==> src/rtl/bcd_converter_seq.sv <==
// Sequential binary-to-BCD converter (shift-and-add-3), start/done handshake.
// Ports: clk, rst (async, active high), start, bin[BIN_W] -> busy, done,
//   bcd[4*DIGITS] (digit k at [4k+3:4k]), overflow, digit_en[DIGITS].
// Optional leading-zero blanking of digit_en: define BCD_LZ_BLANK_EN.
module bcd_converter_seq #(
   parameter int BIN_W  = 7,
   parameter int DIGITS = 3
) (
   input  logic                clk,
   input  logic                rst,
   input  logic                start,
   input  logic [BIN_W-1:0]    bin,
   output logic                busy,
   output logic                done,
   output logic [4*DIGITS-1:0] bcd,
   output logic                overflow,
   output logic [DIGITS-1:0]   digit_en
);

   localparam int BW = 4 * DIGITS;
   localparam int CW = $clog2(BIN_W);
   localparam logic [CW-1:0] LAST = CW'(BIN_W - 1);

   typedef enum logic [1:0] {
      IDLE,
      SHIFT,
      DONE
   } state_t;

   state_t            state_q, state_d;
   logic [BIN_W-1:0]  opnd_q, opnd_d;
   logic [BW-1:0]     work_q, work_d;
   logic [CW-1:0]     cnt_q, cnt_d;
   logic              ovf_acc_q, ovf_acc_d;
   logic              done_q, done_d;
   logic [BW-1:0]     bcd_q, bcd_d;
   logic              ovf_q, ovf_d;

   logic [BW-1:0]     adj;
   logic              big;
   logic              ovf_now;

   // Per-digit add-3 correction; big flags a non-decimal digit.
   always_comb begin
      adj = work_q;
      big = 1'b0;
      for (int k = 0; k < DIGITS; k++) begin
         if (work_q[4*k +: 4] >= 4'd5)
            adj[4*k +: 4] = work_q[4*k +: 4] + 4'd3;
         if (work_q[4*k +: 4] > 4'd9)
            big = 1'b1;
      end
   end

   assign ovf_now = ovf_acc_q | big;

   always_comb begin
      state_d   = state_q;
      opnd_d    = opnd_q;
      work_d    = work_q;
      cnt_d     = cnt_q;
      ovf_acc_d = ovf_acc_q;
      done_d    = 1'b0;
      bcd_d     = bcd_q;
      ovf_d     = ovf_q;
      unique case (state_q)
         IDLE: begin
            if (start) begin
               opnd_d    = bin;
               work_d    = '0;
               cnt_d     = '0;
               ovf_acc_d = 1'b0;
               state_d   = SHIFT;
            end
         end
         SHIFT: begin
            // Bit leaving the top digit means the value no longer fits.
            {work_d, opnd_d} = {adj[BW-2:0], opnd_q, 1'b0};
            ovf_acc_d = ovf_acc_q | adj[BW-1];
            cnt_d     = cnt_q + CW'(1);
            if (cnt_q == LAST)
               state_d = DONE;
         end
         DONE: begin
            done_d  = 1'b1;
            ovf_d   = ovf_now;
            bcd_d   = ovf_now ? {DIGITS{4'd9}} : work_q;
            state_d = IDLE;
         end
         default: state_d = IDLE;
      endcase
   end

   always_ff @(posedge clk or posedge rst) begin
      if (rst) begin
         state_q   <= IDLE;
         opnd_q    <= '0;
         work_q    <= '0;
         cnt_q     <= '0;
         ovf_acc_q <= 1'b0;
         done_q    <= 1'b0;
         bcd_q     <= '0;
         ovf_q     <= 1'b0;
      end else begin
         state_q   <= state_d;
         opnd_q    <= opnd_d;
         work_q    <= work_d;
         cnt_q     <= cnt_d;
         ovf_acc_q <= ovf_acc_d;
         done_q    <= done_d;
         bcd_q     <= bcd_d;
         ovf_q     <= ovf_d;
      end
   end

`ifdef BCD_LZ_BLANK_EN
   logic [DIGITS-1:0] den_q, den_d;
   logic              seen;

   // Enable a digit once any digit at or above it is nonzero.
   always_comb begin
      den_d = den_q;
      seen  = 1'b0;
      if (state_q == DONE) begin
         for (int k = DIGITS - 1; k >= 0; k--) begin
            seen     = seen | (work_q[4*k +: 4] != 4'd0);
            den_d[k] = seen;
         end
         den_d[0] = 1'b1;
         if (ovf_now)
            den_d = '1;
      end
   end

   always_ff @(posedge clk or posedge rst) begin
      if (rst)
         den_q <= '1;
      else
         den_q <= den_d;
   end

   assign digit_en = den_q;
`else
   assign digit_en = '1;
`endif

   assign busy     = (state_q == SHIFT);
   assign done     = done_q;
   assign bcd      = bcd_q;
   assign overflow = ovf_q;

endmodule

==> config.mk <==
export PLATFORM = asap7
export DESIGN_NAME = bcd_converter_seq
export DESIGN_NICKNAME = d
export VERILOG_FILES = /design/src/rtl/bcd_converter_seq.sv
export SDC_FILE = /design/constraint.sdc
export NUM_CORES = 1
export LEC_CHECK = 0
export ABC_CLOCK_PERIOD_IN_PS = 208
export BUFFER_PORTS_ARGS = -buffer_cell BUFx2_ASAP7_75t_R
export CAP_MARGIN = 10
export CORE_ASPECT_RATIO = 0.8
export CORE_MARGIN = 1
export CORE_UTILIZATION = 53
export CORNER = TC
export CTS_CLUSTER_DIAMETER = 8
export CTS_CLUSTER_SIZE = 12
export DETAILED_ROUTE_END_ITERATION = 10
export GPL_ROUTABILITY_DRIVEN = 0
export PLACE_DENSITY = 0.76
export RECOVER_POWER = 50
export SLEW_MARGIN = 30
export SYNTH_ARGS = -nofsm -noshare
export SYNTH_HDL_FRONTEND = slang
export SYNTH_SLANG_ARGS = --single-unit
==> constraint.sdc <==
# times in ps, capacitances in fF
create_clock -name clk -period 208 [get_ports clk]
set_input_delay 20.8 -clock clk [delete_from_list [all_inputs] [get_ports clk]]
set_output_delay 20.8 -clock clk [all_outputs]
set_load 2 [all_outputs]
# Word level (Yosys, flattened, before mapping)
# Cells that the tools add are included.
word_totals:
  reg_bits: 39
  inputBits: 10
  out_inout_bits: 18
op_classes:
  addsub: 4
  magnitude_cmp: 6
  n_eq_ne: 5
  mux: 19
  bitwise_logic: 2
  n_reduce_logical: 4
ops:
  columns: ["cell", "count"]
  rows:
  - ["2-to-1 mux 12 bit", 2]
  - ["one-hot mux 12 bit (2 select lines)", 1]
  - ["one-hot mux 7 bit (2 select lines)", 1]
  - ["adder 4 x 2 -> 4 bit (second input constant)", 3]
  - [">= comparator 4 x 3 -> 1 bit (second input constant)", 3]
  - ["> comparator 4 bit (second input constant)", 3]
  - ["2-to-1 mux 4 bit", 3]
  - ["2-to-1 mux 7 bit", 1]
  - ["one-hot mux 3 bit (2 select lines)", 1]
  - ["2-to-1 mux 1 bit", 5]
  - ["2-to-1 mux 2 bit", 2]
  - ["one-hot mux 2 bit (2 select lines)", 1]
  - ["AND reduction 2 bit", 2]
  - ["adder 3 x 1 -> 3 bit (second input constant)", 1]
  - ["== test 3 bit (second input constant)", 1]
  - ["2-to-1 mux 3 bit", 1]
  - ["== test 2 x 1 -> 1 bit (second input constant)", 1]
  - ["== test 2 bit (second input constant)", 1]
  - ["zero test 2 bit", 1]
  - ["!= test 2 x 1 -> 1 bit (second input constant)", 1]
  - ["!= test 2 bit (second input constant)", 1]
  - ["OR 1 bit", 2]
  - ["one-hot mux 1 bit (2 select lines)", 1]
  - ["nonzero test 2 bit", 1]

# Logic depth before layout (Yosys ltp)
# Gate-level depths: netlist of run 1.
logic_depth:
  word_depth: 6
  mapped_depth: 6

# Worst setup path before layout of run 1
# No wires, ideal clock.
synth_timing:
  path_kind: "reg2reg"
  start: "reg state_q[1]"
  end: "reg opnd_q[1]"
  setup_time_ps: 25.4
  arrival_ps: 207.1
  required_ps: 182.6
  slack_ps: -24.6
  stages_incl_launch_ff: 7
  path_buffers: 2
  synth_period_minus_slack_ps: 232.6
  path_cell_list: "DFFASRHQNx1 > BUFx12f > NAND2x2 > INVx5 > BUFx12f > OA211x2 > AOI21x1"
synth_between:
  elab_chain_cells: 3
synth_lines:
  columns: ["item", "line_no", "text"]
  rows:
  - ["from (decl)", "30", "state_t state_q, state_d;"]
  - ["from (signal assigned)", "105", "state_q <= state_d;"]
  - ["== test 2 x 1 -> 1 bit *", null, null]
  - ["via busy", "13", "output logic busy,"]
  - ["nonzero test 2 bit (no line)", null, null]
  - ["AND reduction 2 bit (no line)", null, null]
  - ["to (signal assigned)", "106", "opnd_q <= opnd_d;"]
  - ["to (decl)", "31", "logic [BIN_W-1:0] opnd_q, opnd_d;"]
# The timed path passes the listed nets; every way through them passes the cells marked *.
# A chain may end at the register's enable or synchronous reset.

# Worst setup path in the final report of run 1
layout_timing:
  start: "reg state_q[0]"
  end: "out busy"
layout_between:
  elab_chain_cells: 1
layout_lines:
  columns: ["item", "line_no", "text"]
  rows:
  - ["== test 2 x 1 -> 1 bit", "147", "assign busy = (state_q == SHIFT);"]
  - ["to (decl)", "13", null]
# No other way between the ends.

==> results.md, run 1 <==
* Number of cells traversed by the worst register-to-register path at 5
* Crit path setup slack, layout at -20.4 ps
* Die area at 92.8 µm²
* Post-layout nets at 322
* Critical path endpoint: busy
* Area inside the core boundary at 54.9 µm²
* Lkg Pwr at 29.1 nW
* Number of levels in the clock H-tree at 2
* Clock Sinks at 39
* Min Tclk post-route at 228 ps
* Clock-pin slew on the worst setup and hold paths at 36 ps
* Count of yosys warnings during synthesis at 1
* Io pins at 28
* Area growth, synth to finish at 27.5%
* Vias in the first global route at 2067
* M3 wirelength from detailed routing at 293 µm
* Total Wirelength at 586 µm
* # rows at 24
* CP arrival at 208 ps
* Most frequent cell after synthesis: DFFASRHQNx1_ASAP7_75t_R
* Part of the Yosys area used for sequential elements at 48.0%
* Post-placement cell count at 340
* Cell types occupying the most area after synthesis: DFFASRHQNx1_ASAP7_75t_R 48%, INVx1_ASAP7_75t_R 5.4%, AO21x1_ASAP7_75t_R 5.1%
* M2 routed wirelength after detailed routing at 210 µm
* Terminus of the critical flop-to-flop path: bcd[9]
* Effective utilization at floorplan at 56.1%
* Die outline height at 8.82 µm
* Class of the most critical hold timing path: in -> reg
* Largest net degree at the start of global routing at 40
* DR WL M4 at 63 µm
* TritonCTS clock tree: built
* Number of pins with negative max-slew slack in the final report at 0
* Required @ worst endpoint at 187 ps
* Avg Cell Area, Syn at 0.144 µm²
* Worst-skew pair later-pin latency at 53 ps
* FF-to-FF setup slack at -18 ps
* Register bit total from synthesis at 39
* Sort of element at the end of the critical path: output pin
* Iter 0 DRT Violations at 49
* Fraction of registers with async set/reset at 100%
* Outcome: finished, violations left
* GRT Residual Overflow at 0
* Number of CTS-inserted buffers at 5
* Number of max-capacitance violations reported at 0
* Power share of the clock group at 12.1%
* Upper clock frequency limit at 4380 MHz
* Most instantiated cells after synthesis: 39 x DFFASRHQNx1_ASAP7_75t_R, 38 x INVx1_ASAP7_75t_R, 18 x AO21x1_ASAP7_75t_R
* Placed wire-length estimate after detailed placement at 418 µm
* Number of standard cells after synthesis at 214
* Number of routed nets with antenna violations at 0
* Post-route insts no fill at 361
* Switching power of the nets at 0.000501 W
* Proportion of power drawn by flip-flops and latches at 31.5%
* Via density per instance at 6.53
* Ratio of cells with drive above 1 in the final layout at 34.8%
* Synthesized cell area at 30.8 µm²
* Final setup violation count at 28
* Total of buffers placed on input and output ports at 24
* Ratio of total power to cell area at 33100 mW/mm²
* CP startpoint: state_q[0]
* Via count at 2358
* Switching power as a share of total power at 38.5%
* Launch point of the worst reg-to-reg path: state_q[0]
* Slew HR at 46.3%
* Global-route wire length before repair at 965 µm
* Post-detailed-route wirelength per cell at 1.62 µm
* Hold violation count in the final report at 0
* IR Drop Worst-Case VDD at 0.00838 V
* Predominant post-synthesis flop cell: DFFASRHQNx1_ASAP7_75t_R
* Setup Slack @ Placement at -12.2 ps
* Part of the power in combinational logic at 56.4%
* Overall Global Routing Usage at 8.08%
* Kind of start point of the critical path: register
* Clock root buffer master: BUFx2_ASAP7_75t_R
* CP max FO at 4
* Synth cell types at 31
* Worst Skew at 4.83 ps
* Die Span X at 10.5 µm
* Number of detailed-route iterations in the first pass at 4
* Diode count at 0
* Critical setup path kind: reg -> out
* DRC violations left at 0
* Biggest area consumer among synthesized cells: DFFASRHQNx1_ASAP7_75t_R
* Share of the clock period used by the worst path at 110%
* Setup repair after global routing missed its margin: true
* Internal at 0.000798 W
* Bufs on Longest Clock Path at 2
* Violated checks: negative setup slack
* Actual slew at the worst max-slew pin at 172 ps
* Area fraction of the dominant cell type after synthesis at 48.0%
cells in the final DEF (no fill, tap or decap), types with 3 or more instances in the layout:
| cell type | n |
|---|---|
| AND4x1_ASAP7_75t_R | 5 |
| AND5x1_ASAP7_75t_R | 3 |
| AO21x1_ASAP7_75t_R | 18 |
| AO32x1_ASAP7_75t_R | 5 |
| AOI21x1_ASAP7_75t_R | 11 |
| BUFx10_ASAP7_75t_R | 3 |
| BUFx2_ASAP7_75t_R | 34 |
| BUFx3_ASAP7_75t_R | 29 |
| BUFx6f_ASAP7_75t_R | 10 |
| DFFASRHQNx1_ASAP7_75t_R | 39 |
| INVx1_ASAP7_75t_R | 38 |
| NAND2x1_ASAP7_75t_R | 6 |
| NOR2x1_ASAP7_75t_R | 4 |
| OA211x2_ASAP7_75t_R | 9 |
| OA21x2_ASAP7_75t_R | 11 |
| OAI21x1_ASAP7_75t_R | 8 |
| OAI22x1_ASAP7_75t_R | 5 |
| OR3x1_ASAP7_75t_R | 16 |
| TIEHIx1_ASAP7_75t_R | 42 |
per-stage QoR:
step / TNS (ps) / instance area (µm²) / total power (W) / hold WS (ps) / util, %
6_report: -235 / 39.3 / 0.00130 / 2.61 / 71.5
3_3_place_gp: -58.6 / 36.8 / 0.00109 / 56.6 / 67.0
5_1_grt: -378 / 39.3 / 0.00135 / 0.345 / 71.5
3_5_place_dp: -115 / 36.8 / 0.00109 / 56.9 / 67.0
4_1_cts: -208 / 39.1 / 0.00130 / 0.0534 / 71.1
2_1_floorplan: -151 / 32.8 / 0.000958 / 34.3 / -
routing by layer:
metal  vias up  part of all wire (%)  track usage (%)
M7           -                     0                0
M6           0                     0                0
M5           0                   3.4             2.36
M4          29                    11             2.53
M3         176                    50             15.7
M2        1281                    36             18.8
M1         872                     -                -
cells by family (layout without fill, tap and decap cells):
| group | count (synthesis) | in the layout | synth area share (%) |
|---|---|---|---|
| xor+xnor | 3 | 3 | 1.56 |
| compound gates | 69 | 69 | 24.4 |
| buf+inv | 60 | 118 | 12.9 |
| simple gates | 42 | 42 | 13.0 |
| flops | 39 | 39 | 48.0 |
| other cells | 1 | 42 | 0.142 |
worst min-delay path by stage:
stage	slack [ps]	to	cells past startpoint	start
2_1_floorplan	34	ovf_acc_q	2	start
3_3_place_gp	57	bcd[10]	1	bcd[10]
3_5_place_dp	57	bcd[2]	1	bcd[2]
4_1_cts	0.05	opnd_q[3]	4	bin[3]
5_1_grt	0.3	opnd_q[5]	4	bin[5]
6_report	3	opnd_q[4]	4	bin[4]
flip-flops by register name (all words and copies together) (netlist names):
| name | count |
|---|---|
| bcd | 12 |
| cnt_q | 3 |
| done | 1 |
| opnd_q | 7 |
| overflow | 1 |
| ovf_acc_q | 1 |
| state_q | 2 |
| work_q | 12 |
final cells by class:
cell class	instances	area, µm²
clock buffer	8	0.977
tie	42	1.84
inverter	42	2.00
multi-input combinational	114	12.2
sequential	39	14.8
timing repair buffer	68	6.11
tap	48	1.40
fill	300	15.6
power groups by stage:
| stage | Sequential (W) | Clock (W) | Combinational [W] |
|---|---|---|---|
| global route | 0.000415 | 0.000167 | 0.000763 |
| detailed placement | 0.000418 | 0 | 0.000675 |
| CTS | 0.000410 | 0.000159 | 0.000729 |
| global placement | 0.000417 | 0 | 0.000669 |
| finish | 0.000409 | 0.000158 | 0.000732 |
| floorplan | 0.000414 | 0 | 0.000544 |
critical path, cell delays in order, from the launching register on:
cell and delay (ps):
DFFASRHQNx1_ASAP7_75t_R 78, INVx5_ASAP7_75t_R 13, NAND2x2_ASAP7_75t_R 18, INVx5_ASAP7_75t_R 9, BUFx6f_ASAP7_75t_R 18, BUFx6f_ASAP7_75t_R 17
timing repair:
item                       in CTS  in global routing
setup endpoints to repair      24                 31
hold buffers                    2                  3
hold endpoints to repair        2                  7
gates resized for setup        12                  1
setup buffers                   9                  1
pin swaps                      15                  4
No activity file was read; power rests on OpenSTA's default activity.
==> run 2: changes to the inputs <==
--- a/config.mk
+++ b/config.mk
@@ -5,18 +5,19 @@
 export SDC_FILE = /design/constraint.sdc
 export NUM_CORES = 1
 export LEC_CHECK = 0
+export ABC_AREA = 1
 export ABC_CLOCK_PERIOD_IN_PS = 208
 export BUFFER_PORTS_ARGS = -buffer_cell BUFx2_ASAP7_75t_R
 export CAP_MARGIN = 10
 export CORE_ASPECT_RATIO = 0.8
 export CORE_MARGIN = 1
-export CORE_UTILIZATION = 53
+export CORE_UTILIZATION = 30
 export CORNER = TC
 export CTS_CLUSTER_DIAMETER = 8
 export CTS_CLUSTER_SIZE = 12
 export DETAILED_ROUTE_END_ITERATION = 10
 export GPL_ROUTABILITY_DRIVEN = 0
-export PLACE_DENSITY = 0.76
+export PLACE_DENSITY = 0.48
 export RECOVER_POWER = 50
 export SLEW_MARGIN = 30
 export SYNTH_ARGS = -nofsm -noshare
==> run 2 against run 1 <==
  * The flow still finishes with violations (negative setup slack)
  * Routed wire length down 0.85%
  * Core utilization down 32 points
  * Worst hold slack better by 1.1 ps
  * Highest routed layer unchanged
  * Sequential share of layout area down 2.4 points
  * First-iteration DRC count down 51%
  * Sequential power up 4%
  * Non-clock buffer count down 8
  * Register-to-register slack better by 15 ps
  * Maximum frequency up 8.0%
  * Clock-buffer cell count unchanged
==> results.md, run 2 <==
* Top library cells by usage in the layout, fill and taps aside: 47 x OAI21x1_ASAP7_75t_R, 42 x TIEHIx1_ASAP7_75t_R, 39 x DFFASRHQNx1_ASAP7_75t_R, 33 x BUFx2_ASAP7_75t_R, 30 x INVx1_ASAP7_75t_R
* Avg Cell Area, Syn at 0.142 µm²
* GRT Residual Overflow at 0
* Ordered cell list for the critical path: BUFx3 -> NAND2x2 -> INVx5 -> BUFx6f
* Vias in the first global route at 2024
* Number of pins with negative max-slew slack in the final report at 0
* Overall Global Routing Usage at 4.86%
* Effective utilization at floorplan at 30.8%
* Most frequent cell after synthesis: OAI21x1_ASAP7_75t_R
* Ratio of total power to cell area at 32600 mW/mm²
* Io pins at 28
* Total of buffers placed on input and output ports at 24
* Post-layout nets at 337
* Diode count at 0
* Critical-path cell with the highest stage delay: DFFASRHQNx1_ASAP7_75t_R
* Number of cells traversed by the worst register-to-register path at 6
* Critical setup path kind: reg -> out
* Iter 0 DRT Violations at 24
* Violated checks: negative setup slack
* Area inside the core boundary at 107 µm²
* Class of the most critical hold timing path: in -> reg
* Clock Sinks at 39
* Clock root buffer master: BUFx4_ASAP7_75t_R
* FF-to-FF setup slack at -3 ps
* Proportion of power drawn by flip-flops and latches at 31.0%
* TritonCTS clock tree: built
* Number of CTS-inserted buffers at 5
* Die outline height at 11.4 µm
* Post-route insts no fill at 396
* Number of max-capacitance violations reported at 0
* Via density per instance at 5.50
* Setup Slack @ Placement at -5.46 ps
* Setup repair after global routing missed its margin: true
* Cell types occupying the most area after synthesis: DFFASRHQNx1_ASAP7_75t_R 45%, OAI21x1_ASAP7_75t_R 17%, NAND2x1_ASAP7_75t_R 8.8%
* Total Wirelength at 581 µm
* Maximum cell stage delay along the critical path at 63 ps
* Required @ worst endpoint at 187 ps
* Kind of start point of the critical path: register
* Register bit total from synthesis at 39
* Ratio of cells with drive above 1 in the final layout at 30.8%
* Launch point of the worst reg-to-reg path: state_q[1]
* Number of routed nets with antenna violations at 0
* Outcome: finished, violations left
* Lkg Pwr at 29.8 nW
* Terminus of the critical flop-to-flop path: work_q[3]
* Largest net degree at the start of global routing at 40
* Sort of element at the end of the critical path: output pin
* Fraction of registers with async set/reset at 100%
* Area occupied by registers at 14.8 µm²
* CP startpoint: state_q[1]
* Internal at 0.000767 W
* Crit path setup slack, layout at -3.45 ps
* Area growth, synth to finish at 27.5%
* Area fraction of the dominant cell type after synthesis at 44.9%
* Share of the clock period used by the worst path at 102%
* Most common cell after layout, fill and taps aside: OAI21x1_ASAP7_75t_R
* Count of yosys warnings during synthesis at 1
* Slew HR at 43.7%
* CP arrival at 191 ps
* Placed wire-length estimate after detailed placement at 425 µm
* Worst Hold Margin at 3.67 ps
* DRC violations left at 0
* Number of levels in the clock H-tree at 2
* Worst-skew pair later-pin latency at 56 ps
* Power share of the clock group at 11.1%
* Biggest area consumer among synthesized cells: DFFASRHQNx1_ASAP7_75t_R
* Combined area of the multi-input logic cells at 15.5 µm²
* Synth cell types at 26
* IR Drop Worst-Case VDD at 0.00582 V
* Post-detailed-route wirelength per cell at 1.47 µm
* Switching power as a share of total power at 44.0%
* Global-route wire length before repair at 944 µm
* Final setup violation count at 11
* Post-placement cell count at 371
* Min Tclk post-route at 211 ps
* Upper clock frequency limit at 4730 MHz
* Number of detailed-route iterations in the first pass at 2
* Worst min-delay path startpoint: start
* CP max FO at 3
* Actual slew at the worst max-slew pin at 180 ps
* Hold Path End: state_q[0]
* Part of the Yosys area used for sequential elements at 44.9%
* Switching power of the nets at 0.000602 W
* Min-Delay Path Depth at 3
* Part of the power in combinational logic at 57.9%
* Worst Skew at 3.19 ps
* Total Power at 0.00137 W
* Clock-pin slew on the worst setup and hold paths at 22 ps
* Via count at 2179
* Die Span X at 13.7 µm
* Die area at 156 µm²
* Hold violation count in the final report at 0
* Number of filler cells placed in the layout at 553
* Most instantiated cells after synthesis: 47 x OAI21x1_ASAP7_75t_R, 39 x DFFASRHQNx1_ASAP7_75t_R, 33 x NAND2x1_ASAP7_75t_R
* Number of standard cells after synthesis at 232
* Synthesized cell area at 32.9 µm²
* Predominant post-synthesis flop cell: DFFASRHQNx1_ASAP7_75t_R
* # rows at 34
* Bufs on Longest Clock Path at 2
==> run 2: logic make-up after synthesis <==
family                    after synthesis  synth area share (%)
and+or+nand+nor                        63                  17.1
other                                   1                 0.133
xor gates and xnor gates                4                  1.95
DFF                                    39                  44.9
buffers and inverters                  48                  9.34
AOI/OAI and AO/OA                      77                  26.6
==> run 2: per-stage QoR <==
step	setup TNS (ps)	instance area, µm²	utilization, %
after detailed placement	-40.5	39.1	36.5
after CTS	-18.6	41.4	38.7
final	-16.7	42.0	39.2
after global placement	-13.8	39.1	36.5
after global routing	-114	42.0	39.2
after floorplan	-95.2	35.0	-
==> run 2: power groups by stage <==
stage          Clock (W)  Sequential (W)  Combinational (W)
2_1_floorplan          0        0.000415           0.000645
3_3_place_gp           0        0.000432           0.000747
3_5_place_dp           0        0.000432           0.000750
4_1_cts         0.000158        0.000423           0.000794
5_1_grt         0.000163        0.000432           0.000837
6_report        0.000152        0.000424           0.000793
==> run 2: what timing repair did <==
action | in CTS | in global routing
resized for setup | 10 | 7
gates cloned | 0 | 1
pin swaps | 3 | 2
setup buffers | 5 | 3
endpoints found under the hold margin | 7 | 0
endpoints found under the setup margin | 6 | 25
hold buffers | 8 | 0
==> run 2: worst max path at each step <==
stage,endpoint
after global routing,bcd[4]
after CTS,busy
final,busy
after global placement,work_q[7]
after detailed placement,work_q[11]
after floorplan,bcd[1]
==> run 2: cell type report <==
type                            count  area share (%)
Clock buffer                        8            2.22
Inverter                           35            4.10
Multi-Input combinational cell    144            36.9
Sequential cell                    39            35.2
Tap cell                           68            4.72
Tie cell                           42            4.37
Timing Repair Buffer               60            12.5
==> run 2: worst max-delay path, delay by kind of cell, from the launching register on <==
family        cells  cell delay [ps]
buf+inv           3               54
flops             1               63
simple gates      1               16
==> run 2: routing by layer <==
metal	up-vias	track usage (%)	routed length [µm]
M6	0	0	0
M4	26	1.63	25
M3	59	8.90	265
M5	0	1.83	24
M2	1214	11.5	266
M7	-	0	0
M1	880	-	-
